--- src/rtl/tt_um_acc_pkg.sv ---
// Shared constants and FSM state type for the sum accumulator.
`timescale 1ns/1ps
package tt_um_acc_pkg;

  localparam int unsigned WindowDefault = 16;
  localparam int unsigned TotalWDefault = 12;
  // Width of one sample, {Cout, Sum}
  localparam int unsigned SampleW       = 4;
  localparam int unsigned CountW        = 8;

  typedef enum logic [1:0] {
    StIdle,
    StAccum,
    StEmit
  } acc_state_e;

endpackage

--- src/rtl/tt_um_acc_out_slot.sv ---
// Single-entry output register with valid/ready handshake.
// A load takes priority over the drain of the previous entry.
`timescale 1ns/1ps
module tt_um_acc_out_slot
  import tt_um_acc_pkg::*;
#(
  parameter int unsigned TOTAL_W = TotalWDefault
) (
  input  logic               clk,
  input  logic               rst,
  input  logic               load,
  input  logic [TOTAL_W-1:0] load_total,
  input  logic [CountW-1:0]  load_count,
  input  logic               out_ready,
  output logic [TOTAL_W-1:0] out_total,
  output logic [CountW-1:0]  out_count,
  output logic               out_valid
);

  logic [TOTAL_W-1:0] total_q;
  logic [CountW-1:0]  count_q;
  logic               valid_q;

  // Load a new result, or retire the held one once the consumer takes it
  always_ff @(posedge clk) begin
    if (rst) begin
      total_q <= '0;
      count_q <= '0;
      valid_q <= 1'b0;
    end else if (load) begin
      total_q <= load_total;
      count_q <= load_count;
      valid_q <= 1'b1;
    end else if (valid_q && out_ready) begin
      valid_q <= 1'b0;
    end
  end

  assign out_total = total_q;
  assign out_count = count_q;
  assign out_valid = valid_q;

endmodule

--- src/rtl/tt_um_sum_accumulator.sv ---
// Windowed accumulator of 4-bit {Cout, Sum} samples from an upstream adder.
// Emits the window total and sample count after WINDOW samples or on flush.
// Optional macro ACC_SATURATE_EN: clamp the running total instead of wrapping.
`timescale 1ns/1ps
module tt_um_sum_accumulator
  import tt_um_acc_pkg::*;
#(
  parameter int unsigned WINDOW  = WindowDefault,
  parameter int unsigned TOTAL_W = TotalWDefault
) (
  input  logic               clk,
  input  logic               rst,
  input  logic [2:0]         Sum,
  input  logic               Cout,
  input  logic               in_valid,
  output logic               in_ready,
  input  logic               flush,
  output logic [TOTAL_W-1:0] out_total,
  output logic [CountW-1:0]  out_count,
  output logic               out_valid,
  input  logic               out_ready
);

  acc_state_e         state_q, state_d;
  logic [TOTAL_W-1:0] acc_q, acc_d;
  logic [CountW-1:0]  cnt_q, cnt_d;

  logic [SampleW-1:0] sample;
  logic [TOTAL_W-1:0] acc_add;
  logic               accept;
  logic               last;
  logic               load;

  assign sample   = {Cout, Sum};
  assign in_ready = (state_q != StEmit);
  assign accept   = in_valid && in_ready;
  // This acceptance completes the window
  assign last     = (cnt_q == CountW'(WINDOW - 1));

`ifdef ACC_SATURATE_EN
  localparam int unsigned SumW = TOTAL_W + 1;
  logic [SumW-1:0] sum_wide;

  // Add with one guard bit and clamp on overflow
  always_comb begin
    sum_wide = {1'b0, acc_q} + SumW'(sample);
    acc_add  = sum_wide[TOTAL_W] ? '1 : sum_wide[TOTAL_W-1:0];
  end
`else
  // Modulo-2^TOTAL_W add
  always_comb begin
    acc_add = acc_q + TOTAL_W'(sample);
  end
`endif

  // Next-state, accumulator update and output-slot load decision
  always_comb begin
    state_d = state_q;
    acc_d   = acc_q;
    cnt_d   = cnt_q;
    load    = 1'b0;
    unique case (state_q)
      StIdle: begin
        // flush has no effect here; only a sample starts a window
        if (accept) begin
          acc_d   = acc_add;
          cnt_d   = cnt_q + CountW'(1);
          state_d = StAccum;
        end
      end
      StAccum: begin
        if (accept) begin
          acc_d = acc_add;
          cnt_d = cnt_q + CountW'(1);
        end
        // A sample on the flush edge is already folded into acc_d above
        if ((accept && last) || flush) begin
          state_d = StEmit;
        end
      end
      StEmit: begin
        if (!out_valid || out_ready) begin
          load    = 1'b1;
          acc_d   = '0;
          cnt_d   = '0;
          state_d = StIdle;
        end
      end
      default: begin
        state_d = StIdle;
      end
    endcase
  end

  // State and accumulator registers
  always_ff @(posedge clk) begin
    if (rst) begin
      state_q <= StIdle;
      acc_q   <= '0;
      cnt_q   <= '0;
    end else begin
      state_q <= state_d;
      acc_q   <= acc_d;
      cnt_q   <= cnt_d;
    end
  end

  tt_um_acc_out_slot #(
    .TOTAL_W (TOTAL_W)
  ) u_out_slot (
    .clk        (clk),
    .rst        (rst),
    .load       (load),
    .load_total (acc_q),
    .load_count (cnt_q),
    .out_ready  (out_ready),
    .out_total  (out_total),
    .out_count  (out_count),
    .out_valid  (out_valid)
  );

endmodule

--- config.mk ---
export PLATFORM = asap7
export DESIGN_NAME = tt_um_sum_accumulator
export DESIGN_NICKNAME = d
export VERILOG_FILES = /design/src/rtl/tt_um_acc_pkg.sv /design/src/rtl/tt_um_acc_out_slot.sv /design/src/rtl/tt_um_sum_accumulator.sv
export SDC_FILE = /design/constraint.sdc
export NUM_CORES = 1
export LEC_CHECK = 0
export BUFFER_PORTS_ARGS = -buffer_cell BUFx4_ASAP7_75t_R
export CELL_PAD_IN_SITES_DETAIL_PLACEMENT = 2
export CELL_PAD_IN_SITES_GLOBAL_PLACEMENT = 2
export CORE_UTILIZATION = 40
export CORNER = BC
export DETAILED_ROUTE_END_ITERATION = 6
export PLACE_DENSITY = 0.95
export SLEW_MARGIN = 20
export SYNTH_ARGS = -nofsm -noshare
export SYNTH_HDL_FRONTEND = slang
export SYNTH_SLANG_ARGS = --single-unit
--- constraint.sdc ---
# times in ps, capacitances in fF
create_clock -name clk -period 630 [get_ports clk]
set_input_delay 63 -clock clk [delete_from_list [all_inputs] [get_ports clk]]
set_output_delay 63 -clock clk [all_outputs]
set_load 1 [all_outputs]
======== After elaboration in Yosys (flattened, before gate mapping) ========
Cells that the tools add are included.
word-level totals
  output and inout port bits .............. 22
  register bits ........................... 43
  logic and storage cells ................. 42
  input bits .............................. 9
cells by class
  muxes and demuxes ....................... 14
  $add $sub $neg .......................... 2
  equality and inequality tests ........... 8
  reduce and logical (&&, ||, !) cells .... 12
operator list
  kind                                           count
  2-to-1 mux 12 bit                              2
  case mux 12 bit (2 select lines)               1
  2-to-1 mux 8 bit                               2
  case mux 8 bit (2 select lines)                1
  adder 12 x 4 -> 12 bit                         1
  adder 8 x 1 -> 8 bit, second input constant    1
  == test 8 x 4 -> 1 bit, second input constant  1
  != test 2 bit, second input constant           4
  2-to-1 mux 2 bit                               3
  case mux 2 bit (3 select lines)                1
  AND reduction 3 bit                            2
  2-to-1 mux 1 bit                               4
  nonzero test 2 bit                             2
  logical AND 1 bit                              3
  == test 2 x 1 -> 1 bit, second input constant  1
  == test 2 bit, second input constant           1
  logical NOT 2 bit                              1
  logical OR 1 bit                               2
  != test 2 x 1 -> 1 bit, second input constant  1
  OR reduction 2 bit                             1
  logical NOT 1 bit                              1

======== Longest topological paths before layout ========
Gate-level depths: netlist of run 1.
  depth after elaboration ................. 6
  depth in mapped cells ................... 9
  depth with buffers taken out ............ 9

======== Hierarchy ========
Synthesis of run 1 repeated with hierarchy kept, for this count alone.
second synthesis, totals
  cells, all modules ...................... 267
  area total of the unflattened synthesis .. 32.849 um^2
by module, submodules not included
  module                 area an instance (um^2)  instances  cells each  seq. area each (um^2)
  tt_um_sum_accumulator  19.304                   1          156         6.415
  tt_um_acc_out_slot     13.545                   1          111         6.124

======== Least setup slack after synthesis of run 1 ========
No wires, ideal clock.
  path kind ............................... input to register
  start ................................... in Sum[1]
  end ..................................... reg acc_q[8]
  required time ........................... 619.9 ps
  arrival ................................. 239.3 ps
  library setup time ...................... 10.1 ps
  path slack .............................. 380.6 ps
  path buffers ............................ 0
  stages .................................. 8
  cell sequence ........................... INVx1 -> FAx1 -> NOR2x1 -> AO221x1 -> AO21x2 -> OR4x1 -> AO21x1 -> OA211x2
between the ends
  word-level cells in the longest chain between the ends .. 3
RTL lines
  what                              RTL line                                                  source
  start: declaration                tt_um_sum_accumulator.sv:13                               input logic [2:0] Sum,
  adder 12 x 4 -> 12 bit            tt_um_sum_accumulator.sv:52                               acc_add = acc_q + TOTAL_W'(sample);
  2-to-1 mux 12 bit                 tt_um_sum_accumulator.sv:65, tt_um_sum_accumulator.sv:72
  case mux 12 bit (2 select lines)  tt_um_sum_accumulator.sv:62                               unique case (state_q)
  end signal: assignment            tt_um_sum_accumulator.sv:99                               acc_q <= '0;
  end signal: assignment            tt_um_sum_accumulator.sv:103                              acc_q <= acc_d;
  end: declaration                  tt_um_sum_accumulator.sv:25                               logic [TOTAL_W-1:0] acc_q, acc_d;
No other way between the ends. The select of a mux whose other input is x is not followed.
A chain may end at the register's enable or synchronous reset.

======== Worst setup path after layout of run 1 ========
  start ................................... reg state_q[1]
  end ..................................... reg cnt_q[7]
between the ends
  word-level cells in the longest chain between the ends .. 4
RTL lines
  what                                                                           RTL line                      source
  start: declaration                                                             tt_um_sum_accumulator.sv:24   acc_state_e state_q, state_d;
  start signal: assignment                                                       tt_um_sum_accumulator.sv:98   state_q <= StIdle;
  start signal: assignment                                                       tt_um_sum_accumulator.sv:102  state_q <= state_d;
  == test 2 x 1 -> 1 bit (tied with other cells)                                 tt_um_sum_accumulator.sv:62
  OR reduction 2 bit (no line) / logical AND 1 bit (equally long branches)       -
  != test 2 x 1 -> 1 bit (no line) / nonzero test 2 bit (equally long branches)  -
  AND reduction 3 bit (no line)                                                  -
  end signal: assignment                                                         tt_um_sum_accumulator.sv:104  cnt_q <= cnt_d;
  end: declaration                                                               tt_um_sum_accumulator.sv:26   logic [CountW-1:0] cnt_q, cnt_d;
Parallel ways exist; a longest one is shown, timed or not.

==> metrics.md, run 1 <==
| Metric | Value |
|---|---|
| Post-synth top area cell | `DFFHQNx1` |
| Total track usage | `6.56%` |
| Number of global-route vias before repair | `2099` |
| Synth Flop Type | `DFFHQNx1` |
| Initial DRT Pass Iterations | `2` |
| Clock Skew | `4.60 ps` |
| Port Buffers | `30` |
| Ys Warns | `1` |
| Least-Margin Pin Slew | `146 ps` |
| Hold crit path type | `input port to register` |
| Slew Limit Fails | `0` |
| Fillers | `475` |
| Net Switching | `61.6 µW` |
| Power density cells | `6930 nW/µm²` |
| CTS max path bufs | `2` |
| Part of the power in registers | `46.7%` |
| Final min period | `264 ps` |
| GPL Wtd Cong | `0.497` |
| Total Power | `244 µW` |
| Synth top area cells | `DFFHQNx1 (42%), NAND2x1 (9.3%), OA211x2 (9.3%)` |
| Peak VDD IR | `1.75 mV` |
| # hold bufs at CTS | `0` |
| Sw frac | `25.3%` |
| Mapped Avg Cell Area | `0.127 µm²` |
| M4 wire length | `21 µm` |
| Share of the synthesized area in the top cell type | `41.5%` |
| Post-layout util | `48.7%` |
| Die W | `10.7 µm` |
| Cell count after placement | `314` |
| DRC | `0` |
| Simple-Gate Fraction of Synth Area | `23.9%` |
| 1st-iter DRT viols | `25` |
| Starting Density | `41.7%` |
| Setup ws final | `366 ps` |
| WP data required | `668 ps` |
| RSZ-0062 raised after global routing | `no` |
| CTS Buf Count | `5` |
| Share of cells above drive strength 1 | `33.5%` |
| Post-CTS Setup Bufs | `0` |
| Cells after synthesis | `238` |
| Final std cells w/o fill | `322` |
| HPWL Detailed | `417 µm` |
| TritonCTS Sinks | `43` |
| CP max FO | `13` |
| Diodes inserted | `0` |
| Post-route cell area | `35.2 µm²` |
| Chip height | `10.7 µm` |
| Grt ovf | `0` |
| Wire length per cell | `1.79 µm` |
| CP Class | `register to register` |
| Hold Violations, Final | `0` |
| Max-cap check violation count | `0` |
| Syn_nets | `248` |
| Vias | `2041` |
| Combinational share of power | `14.4%` |
| Clock slew at reported path FFs | `35 ps` |
| Boundary Pins | `31` |
| Finish-stage setup viols | `0` |
| #FFs+latches synth | `43` |
| Synth cell types | `28` |
| Internal power | `182 µW` |
| F_max | `3780 MHz` |
| P_leak | `22.9 nW` |
| Worst Setup End Kind | `register` |
| Period utilization | `42.0%` |
| Post-synthesis sequential area ratio | `41.5%` |
| Ys async rst share | `0%` |
| CTS tree | `done` |
| Xor/xnor share of the synthesized area | `2.13%` |
| Die ar. | `114 µm²` |
| Pin count of the biggest net entering global routing | `46` |
| M3 wire len | `295 µm` |
| Routed M2 length | `241 µm` |
| Root Buffer | `BUFx2` |
| Post-synthesis adder-cell area fraction | `1.11%` |
| Max-slew headroom | `54.4%` |
| Row Count | `31` |
| Setup TNS Final | `0 ps` |
| Worst Path Arrival | `302 ps` |
| Dpl cell area | `33.9 µm²` |
| Outcome | `complete, no violations` |
| Core area | `72.3 µm²` |
| Nets | `269` |
| Multi-input gate area | `14.8 µm²` |
| Synth Cell Area | `30.2 µm²` |
| Worst Setup Start Kind | `register` |
| Average vias per placed instance | `6.34` |
| Register Area | `12.5 µm²` |
| First-pass GRT wire length | `967 µm` |
| Compound-cell area share of the yosys netlist | `22.1%` |
| P&R area growth vs syn | `16.7%` |
| Clock insertion delay at the later pin of the skew report | `43 ps` |
| Post-CTS Resized | `0` |
| Remaining antenna violation count | `0` |
| Clock power frac | `38.9%` |
| Total routed wirelength | `576 µm` |
| Hold WS | `33.4 ps` |
| Largest family of logic cells by synthesized area | `simple AND/OR/NAND/NOR gates` |
| Pre-CTS WS | `335 ps` |
| H-Tree Depth | `2` |
worst paths after layout:
check                          startpoint                 endpoint  slack (ps)  cells past startpoint
hold / removal                        rst               state_q[0]          33                      2
setup / recovery               state_q[1]                 cnt_q[7]         366                      6
hold reg to reg   u_out_slot.out_total[7]  u_out_slot.out_total[7]          53                      2
setup reg to reg               state_q[1]                 cnt_q[7]         366                      6
worst max-delay path: stages, from the launching register on:
cell and delay [ps]:
DFFHQNx1 54, NAND2x1 35, OA31x2 49, OR5x1 45, OR4x1 33, XOR2x2 28, AND2x4 13
layout make-up:
type                    count  share of cell area [%]
clock buffers               7                    3.52
flip-flops and latches     43                    35.6
well taps                  62                    5.13
inverters                  37                    4.59
multi-input cells         142                    42.1
repair buffers             30                    8.69
clock inverters             1                   0.331
routing by layer:
| layer | vias up | track usage (%) | share of wire (%) |
|---|---|---|---|
| M7 | - | 0 | 0 |
| M6 | 0 | 0 | 0 |
| M5 | 0 | 2.03 | 3.1 |
| M4 | 22 | 1.48 | 3.6 |
| M3 | 56 | 14.0 | 51 |
| M2 | 1129 | 14.3 | 42 |
| M1 | 834 | - | - |
cell usage after synthesis (all sizes together) (2+ instances only):
| cell type | number |
|---|---|
| OR2 | 4 |
| DFFHQN | 43 |
| XOR2 | 3 |
| OA31 | 2 |
| NOR2 | 6 |
| AND2 | 7 |
| AND4 | 2 |
| INV | 37 |
| OR3 | 7 |
| OAI21 | 8 |
| NAND2 | 32 |
| AOI21 | 7 |
| OA211 | 24 |
| AO21 | 8 |
| OA21 | 6 |
| BUF | 16 |
| OR5 | 2 |
| AND3 | 10 |
| OR4 | 8 |
state kept, by name (all words and copies together) (netlist names):
signal,flops
acc_q,12
u_out_slot.out_total,12
cnt_q,8
u_out_slot.out_count,8
state_q,2
u_out_slot.out_valid,1
power groups by stage:
stage          registers [mW]  logic [mW]  clock network, mW
3_3_place_gp            0.118      0.0347                  0
3_5_place_dp            0.118      0.0355                  0
5_1_grt                 0.114      0.0372             0.0984
4_1_cts                 0.114      0.0356             0.0955
2_1_floorplan           0.117      0.0279                  0
6_report                0.114      0.0352             0.0948
kinds of logic (layout without fill, tap and decap cells):
logic type      after synthesis  in the layout
flops                        43             43
fa+ha+maj                     2              2
compound gates               57             57
simple gates                 79             79
buf+inv                      53             75
xor+xnor                      4              4
layout by cell type, fill, tap and decap left out, types with 2 or more instances in the layout:
cell type,Yosys,routed
OA21x2,6,6
BUFx2,15,5
OA31x2,2,2
OA211x2,24,24
BUFx24,0,2
OR4x1,8,8
INVx1,37,37
NOR2x1,6,6
XOR2x2,3,3
AND4x1,2,2
OR2x2,4,4
AND3x1,10,10
AND2x2,6,6
BUFx4,0,30
OR3x1,7,7
AOI21x1,7,7
AO21x1,7,7
OR5x1,2,2
DFFHQNx1,43,43
OAI21x1,8,8
NAND2x1,32,32
No activity file was read; power rests on OpenSTA's default activity.
==> run 2: changes to the inputs <==
ABC_AREA = 1   (was unset)
CORE_UTILIZATION = 33   (was 40)
PLACE_DENSITY = 0.87   (was 0.95)
clock period = 228 ps   (was 630 ps; I/O delays follow)
==> metrics.md, run 2 <==
| Metric | Value |
|---|---|
| Commonest non-fill, non-tap cell in the layout | `INVx1` |
| Register Area | `12.5 µm² (unchanged)` |
| Highest-count cells in the layout ignoring fill and taps | `INVx1 (51), DFFHQNx1 (43), NAND2x1 (40)` |
| CTS max path bufs | `2 (unchanged)` |
| Peak VDD IR | `4.36 mV (+150%)` |
| Largest family of logic cells by synthesized area | `simple AND/OR/NAND/NOR gates` |
| Worst Setup End Kind | `register` |
| Post-layout util | `41.2% (-7.5 points)` |
| H-Tree Depth | `2 (unchanged)` |
| P&R area growth vs syn | `20.8%` |
| WP data required | `261 ps (-407 ps)` |
| Fillers | `575 (+21%)` |
| # hold bufs at CTS | `1 (+1)` |
| CTS tree | `done` |
| Worst Path Arrival | `245 ps (-57 ps)` |
| Outcome | `complete, no violations` |
| Nets | `302 (+12%)` |
| Xor/xnor share of the synthesized area | `1.03% (-1.1 points)` |
| Synth cell types | `28 (unchanged)` |
| Share of cells above drive strength 1 | `32.8% (-0.70 points)` |
| Clock insertion delay at the later pin of the skew report | `42 ps (about the same)` |
| Slew Limit Fails | `0 (unchanged)` |
| Chip height | `11.7 µm (+9.7%)` |
| Cells after synthesis | `256 (+7.6%)` |
| Worst Setup Start Kind | `register` |
| Die W | `11.7 µm (+9.7%)` |
| Row Count | `35 (+13%)` |
| HPWL Detailed | `441 µm (+5.8%)` |
| Final min period | `212 ps (-52.8 ps)` |
| Pre-CTS WS | `17.2 ps (-317 ps)` |
| CTS Buf Count | `5 (unchanged)` |
| Ys async rst share | `0% (unchanged)` |
| CP max FO | `4 (-9)` |
| 1st-iter DRT viols | `39 (+56%)` |
| CP Class | `register to register` |
| Average vias per placed instance | `5.78 (-8.9%)` |
| #FFs+latches synth | `43 (unchanged)` |
| Final std cells w/o fill | `363 (+13%)` |
| Share of the synthesized area in the top cell type | `40.2% (-1.3 points)` |
| R2r startpoint | `acc_q[0]` |
| Grt ovf | `0 (unchanged)` |
| Setup ws final | `16.4 ps (-349 ps)` |
| Power density cells | `17700 nW/µm² (+160%)` |
| Total track usage | `5.41% (-1.1 points)` |
| Total routed wirelength | `576 µm (unchanged)` |
| Post-synthesis sequential area ratio | `40.2% (-1.3 points)` |
| Port Buffers | `30 (unchanged)` |
| Hold WS | `2.97 ps (-30.4 ps)` |
| Clock slew at reported path FFs | `34 ps (about the same)` |
| Boundary Pins | `31 (unchanged)` |
| Remaining antenna violation count | `0 (unchanged)` |
| Syn_nets | `266 (+7.3%)` |
| Cell count after placement | `354 (+13%)` |
| Worst Setup SP | `acc_q[0]` |
| Compound-cell area share of the yosys netlist | `21.6% (-0.52 points)` |
| Pin count of the biggest net entering global routing | `41 (-11%)` |
| F_max | `4720 MHz (+25%)` |
| Critical Path Sink | `acc_q[11]` |
| Root Buffer | `BUFx2` |
| Number of global-route vias before repair | `2168 (+3.3%)` |
| Post-route cell area | `37.6 µm² (+6.9%)` |
| FF-to-FF path depth | `11 (+5)` |
| Post-CTS Resized | `0 (unchanged)` |
| Hold crit path type | `input port to register` |
| Post-synthesis adder-cell area fraction | `0.655% (-0.46 points)` |
| Post-CTS Setup Bufs | `0 (unchanged)` |
| Diodes inserted | `0 (unchanged)` |
| R2R setup slack | `16 ps (-349 ps)` |
| Setup TNS Final | `0 ps (unchanged)` |
| Least-Margin Pin Slew | `93.9 ps (-52.1 ps)` |
| Worst r2r dst | `acc_q[11]` |
| Vias | `2097 (+2.7%)` |
| Max-slew headroom | `70.7% (+16 points)` |
| Ys Warns | `1 (unchanged)` |
| Initial DRT Pass Iterations | `4 (+2)` |
| Synth top area cells | `DFFHQNx1 (40%), NAND2x1 (11%), OA211x2 (8.6%)` |
| Multi-input gate area | `15.5 µm² (+4.5%)` |
| Synth Flop Type | `DFFHQNx1` |
| Max-cap check violation count | `0 (unchanged)` |
| Total Power | `668 µW (+170%)` |
| Finish-stage setup viols | `0 (unchanged)` |
| Post-synth top cells | `INVx1 (51), DFFHQNx1 (43), NAND2x1 (40)` |
| Starting Density | `34.1% (-7.6 points)` |
| Hold Violations, Final | `0 (unchanged)` |
| Clock Skew | `4.47 ps (-0.125 ps)` |
| Dpl cell area | `36.2 µm² (+6.9%)` |
| Synth Cell Area | `31.2 µm² (+3.3%)` |
| Post-synth top area cell | `DFFHQNx1` |
| Simple-Gate Fraction of Synth Area | `26.5% (+2.7 points)` |
| P_leak | `23.8 nW (+3.9%)` |
| Cell with the most instances after synthesis | `INVx1` |
| Worst hold start | `in_valid` |
| Wire length per cell | `1.59 µm (-11%)` |
| First-pass GRT wire length | `970 µm (+0.31%)` |
| GPL Wtd Cong | `0.527 (+6.1%)` |
| Mapped Avg Cell Area | `0.122 µm² (-4.0%)` |
| Die ar. | `137 µm² (+20%)` |
| DRC | `0 (unchanged)` |
| Core area | `91.3 µm² (+26%)` |
| TritonCTS Sinks | `43 (unchanged)` |
| RSZ-0062 raised after global routing | `no` |
| Period utilization | `92.8% (+51 points)` |
run 2: cell types whose count changed in the layout (fill, tap and decap cells not counted), sizes merged, moves of 3 or more:
cell	change
AOI22	+3
BUF	+7
INV	+19
NAND2	+13
NOR2	+13
OAI21	-4
OR2	-3
OR3	-6
OR4	-8
run 2: routing by layer:
layer  GRT usage, %  routed length [µm]  vias up
M1                -                   -      878
M2             12.4                 263     1137
M3             10.4                 260       58
M4             1.53                  28       22
M5             2.13                  24        2
M6                0                   0        0
M7                0                   0        -
run 2: power by group:
part	total [mW]	internal, mW	switching (mW)
Clock	0.260	0.152	0.108
Combinational	0.0978	0.0489	0.0489
Sequential	0.310	0.300	0.0101
Total	0.668	0.500	0.167
run 2: cell families (layout without fill, tap and decap cells):
kind of cell    after synthesis  in the layout
flops                        43             43
fa+ha+maj                     1              1
buf+inv                      64            101
xor+xnor                      2              2
compound gates               58             58
simple gates                 88             88
run 2: worst max-delay path: stages (launching register included):
cell	delay (ps)
DFFHQNx1	40
INVx1	10
AND2x2	18
INVx1	10
FAx1	21
OAI21x1	14
AOI21x1	11
BUFx3	18
NAND3x1	17
NOR3x1	15
AND2x2	20
NOR2x1	7
run 2: worst min-delay path by stage:
stage	slack, ps	depth (start not counted)	end
after floorplan	29	2	state_q[1]
after global placement	40	2	acc_q[3]
after detailed placement	40	2	acc_q[3]
after CTS	2	3	state_q[1]
after global routing	2	3	state_q[1]
final	3	3	state_q[1]
run 2: final cells by class:
class	instances	area share, %
inverter	56	6.74
timing repair buffer	37	9.72
tap	70	5.42
sequential	43	33.3
clock buffer	7	3.29
clock inverter	1	0.310
multi-input combinational	149	41.2
==> run 3: changes to the inputs <==
ABC_AREA = unset   (was 1)
CORE_UTILIZATION = 34   (was 33)
PLACE_DENSITY = 0.89   (was 0.87)
==> metrics.md, run 3 (synthesis results as in run 1) <==
| Metric | Value |
|---|---|
| Register Area | `12.5 µm² (unchanged)` |
| Finish-stage setup viols | `4 (+4)` |
| Starting Density | `35.2% (+1.1 points)` |
| Total Power | `706 µW (+5.8%)` |
| FF-to-FF path depth | `9 (-2)` |
| Post-CTS Resized | `0 (unchanged)` |
| Least-Margin Pin Slew | `120 ps (+26.1 ps)` |
| Clock slew at reported path FFs | `33 ps (about the same)` |
| Period utilization | `106% (+13 points)` |
| Initial DRT Pass Iterations | `2 (-2)` |
| WP data required | `261 ps (about the same)` |
| CP Class | `register to register` |
| CP max FO | `5 (+1)` |
| Final min period | `241 ps (+29.1 ps)` |
| Grt ovf | `0 (unchanged)` |
| CTS max path bufs | `2 (unchanged)` |
| M4 wire length | `25 µm (-11%)` |
| P&R area growth vs syn | `24.4%` |
| M3 wire len | `289 µm (+11%)` |
| Worst hold start | `flush` |
| Share of cells above drive strength 1 | `38.7% (+5.9 points)` |
| Port Buffers | `30 (unchanged)` |
| Failing checks | `negative setup slack` |
| Worst-path cell chain | `INVx1 -> NAND2x1 -> FAx1 -> NOR2x1 -> AO221x1 -> AO21x2 -> OR4x1 -> OAI21x1 -> AND4x1` |
| Core area | `85.8 µm² (-6.1%)` |
| H-Tree Depth | `2 (unchanged)` |
| Setup ws final | `-12.8 ps (-29.1 ps)` |
| Slowest stage delay, CP | `43 ps (+2 ps)` |
| RSZ-0062 raised after global routing | `yes` |
| Wire length per cell | `1.68 µm (+5.7%)` |
| Peak VDD IR | `4.64 mV (+6.4%)` |
| Routed M2 length | `250 µm (-4.9%)` |
| Multi-input gate area | `14.8 µm² (-4.3%)` |
| Outcome | `complete, but fails checks` |
| Die ar. | `130 µm² (-5.0%)` |
| Max-slew headroom | `62.5% (-8.1 points)` |
| Chip height | `11.4 µm (-2.5%)` |
| Power density cells | `18800 nW/µm² (+6.0%)` |
| Post-layout util | `43.8% (+2.6 points)` |
| R2r startpoint | `acc_q[0]` |
| 1st-iter DRT viols | `45 (+15%)` |
| Hold WS | `4.00 ps (+1.03 ps)` |
| Post-route cell area | `37.5 µm² (-0.27%)` |
| Worst r2r dst | `acc_q[9]` |
| Worst Path Arrival | `273 ps (+28 ps)` |
| Pin count of the biggest net entering global routing | `29 (-29%)` |
| Root Buffer | `BUFx2` |
| Diodes inserted | `0 (unchanged)` |
| Hold crit path type | `input port to register` |
| Highest-count cells in the layout ignoring fill and taps | `DFFHQNx1 (43), INVx1 (37), NAND2x1 (32)` |
| Hold depth | `3 (unchanged)` |
| Hold endpoint | `state_q[0]` |
| CTS Buf Count | `5 (unchanged)` |
| Max-cap check violation count | `0 (unchanged)` |
| Fillers | `527 (-8.3%)` |
| Average vias per placed instance | `6.09 (+5.4%)` |
| Vias | `2131 (+1.6%)` |
| Hold Violations, Final | `0 (unchanged)` |
| Boundary Pins | `31 (unchanged)` |
| TritonCTS Sinks | `43 (unchanged)` |
| Total routed wirelength | `587 µm (+1.9%)` |
| Number of global-route vias before repair | `2136 (-1.5%)` |
| Remaining antenna violation count | `0 (unchanged)` |
| DR top layer | `M5` |
| Dpl cell area | `35.4 µm² (-2.3%)` |
| GPL Wtd Cong | `0.490 (-7.0%)` |
| DRC | `0 (unchanged)` |
| Worst Setup Start Kind | `register` |
| CTS tree | `done` |
| Slew Limit Fails | `0 (unchanged)` |
| Row Count | `34 (-2.9%)` |
| P_leak | `25.5 nW (+6.9%)` |
| Clock Skew | `4.21 ps (-0.268 ps)` |
| F_max | `4150 MHz (-12%)` |
| Total track usage | `5.48% (+0.072 points)` |
| R2R setup slack | `-13 ps (-29 ps)` |
| HPWL Detailed | `417 µm (-5.6%)` |
| Clock insertion delay at the later pin of the skew report | `42 ps (about the same)` |
| Nets | `291 (-3.6%)` |
| Setup TNS Final | `-28.7 ps (-28.7 ps)` |
| Die W | `11.4 µm (-2.5%)` |
| Worst Setup End Kind | `register` |
| Commonest non-fill, non-tap cell in the layout | `DFFHQNx1` |
| Critical path's slowest cell | `DFFHQNx1` |
| First-pass GRT wire length | `962 µm (-0.82%)` |
-- run 3: cell types whose count changed in the layout (fill, tap and decap cells not counted), moves of 3 or more --
cell and delta:
INVx1 -14, BUFx3 +13, NOR2x1 -12, NAND2x1 -8, OR4x1 +8, OR3x1 +6
NAND2x2 -5, INVx2 -4, OAI21x1 +4, AO21x1 -3, AOI22x1 -3, OR2x2 +3
-- run 3: what timing repair did --
action,in CTS,in global routing
pin swaps,5,4
hold endpoints to repair,5,0
setup buffers,3,4
setup endpoints to repair,4,5
hold buffers,1,0
-- run 3: through the flow --
| step | cells | setup slack [ps] |
|---|---|---|
| after floorplan | 238 | -10.4 |
| after global placement | 334 | -6.74 |
| after detailed placement | 334 | -11.6 |
| after CTS | 346 | -12.9 |
| after global routing | 350 | -20.5 |
| final | 350 | -12.8 |
-- run 3: how the worst max path moves through the flow --
stage	startpoint	endpoint	slack [ps]	cells past startpoint
after global placement	acc_q[0]	acc_q[8]	-7	9
after CTS	acc_q[0]	acc_q[9]	-13	9
after detailed placement	acc_q[0]	acc_q[8]	-12	9
after floorplan	acc_q[0]	acc_q[8]	-10	9
after global routing	acc_q[0]	acc_q[9]	-21	9
final	acc_q[0]	acc_q[9]	-13	9
-- run 3: layout make-up --
class                      instances  share of cell area, %
multi-input combinational        142                   39.5
sequential                        43                   33.4
timing repair buffer              52                   13.6
tap                               68                   5.28
inverter                          37                   4.31
clock buffer                       8                   3.92
-- run 3: worst max-delay path, delay by kind of cell (launching register included) --
kind                     cells  cell delay (ps)
AO/OA/AOI/OAI                3               61
adder cells (fa/ha/maj)      1               30
buffers and inverters        1               12
flip-flops                   1               43
AND/OR/NAND/NOR              4               83
-- run 3: where the power goes --
group / leakage, nW / internal (mW) / total (mW) / switching, mW
clock network: 1.36 / 0.177 / 0.281 / 0.104
logic: 17.1 / 0.0592 / 0.114 / 0.0543
registers: 7.05 / 0.303 / 0.312 / 0.00858
-- run 3: metal layers --
layer / vias to the layer above / global-route usage, %
M1: 878 / -
M2: 1159 / 12.3
M3: 73 / 10.8
M4: 21 / 1.50
M5: 0 / 2.08
M6: 0 / 0
M7: - / 0
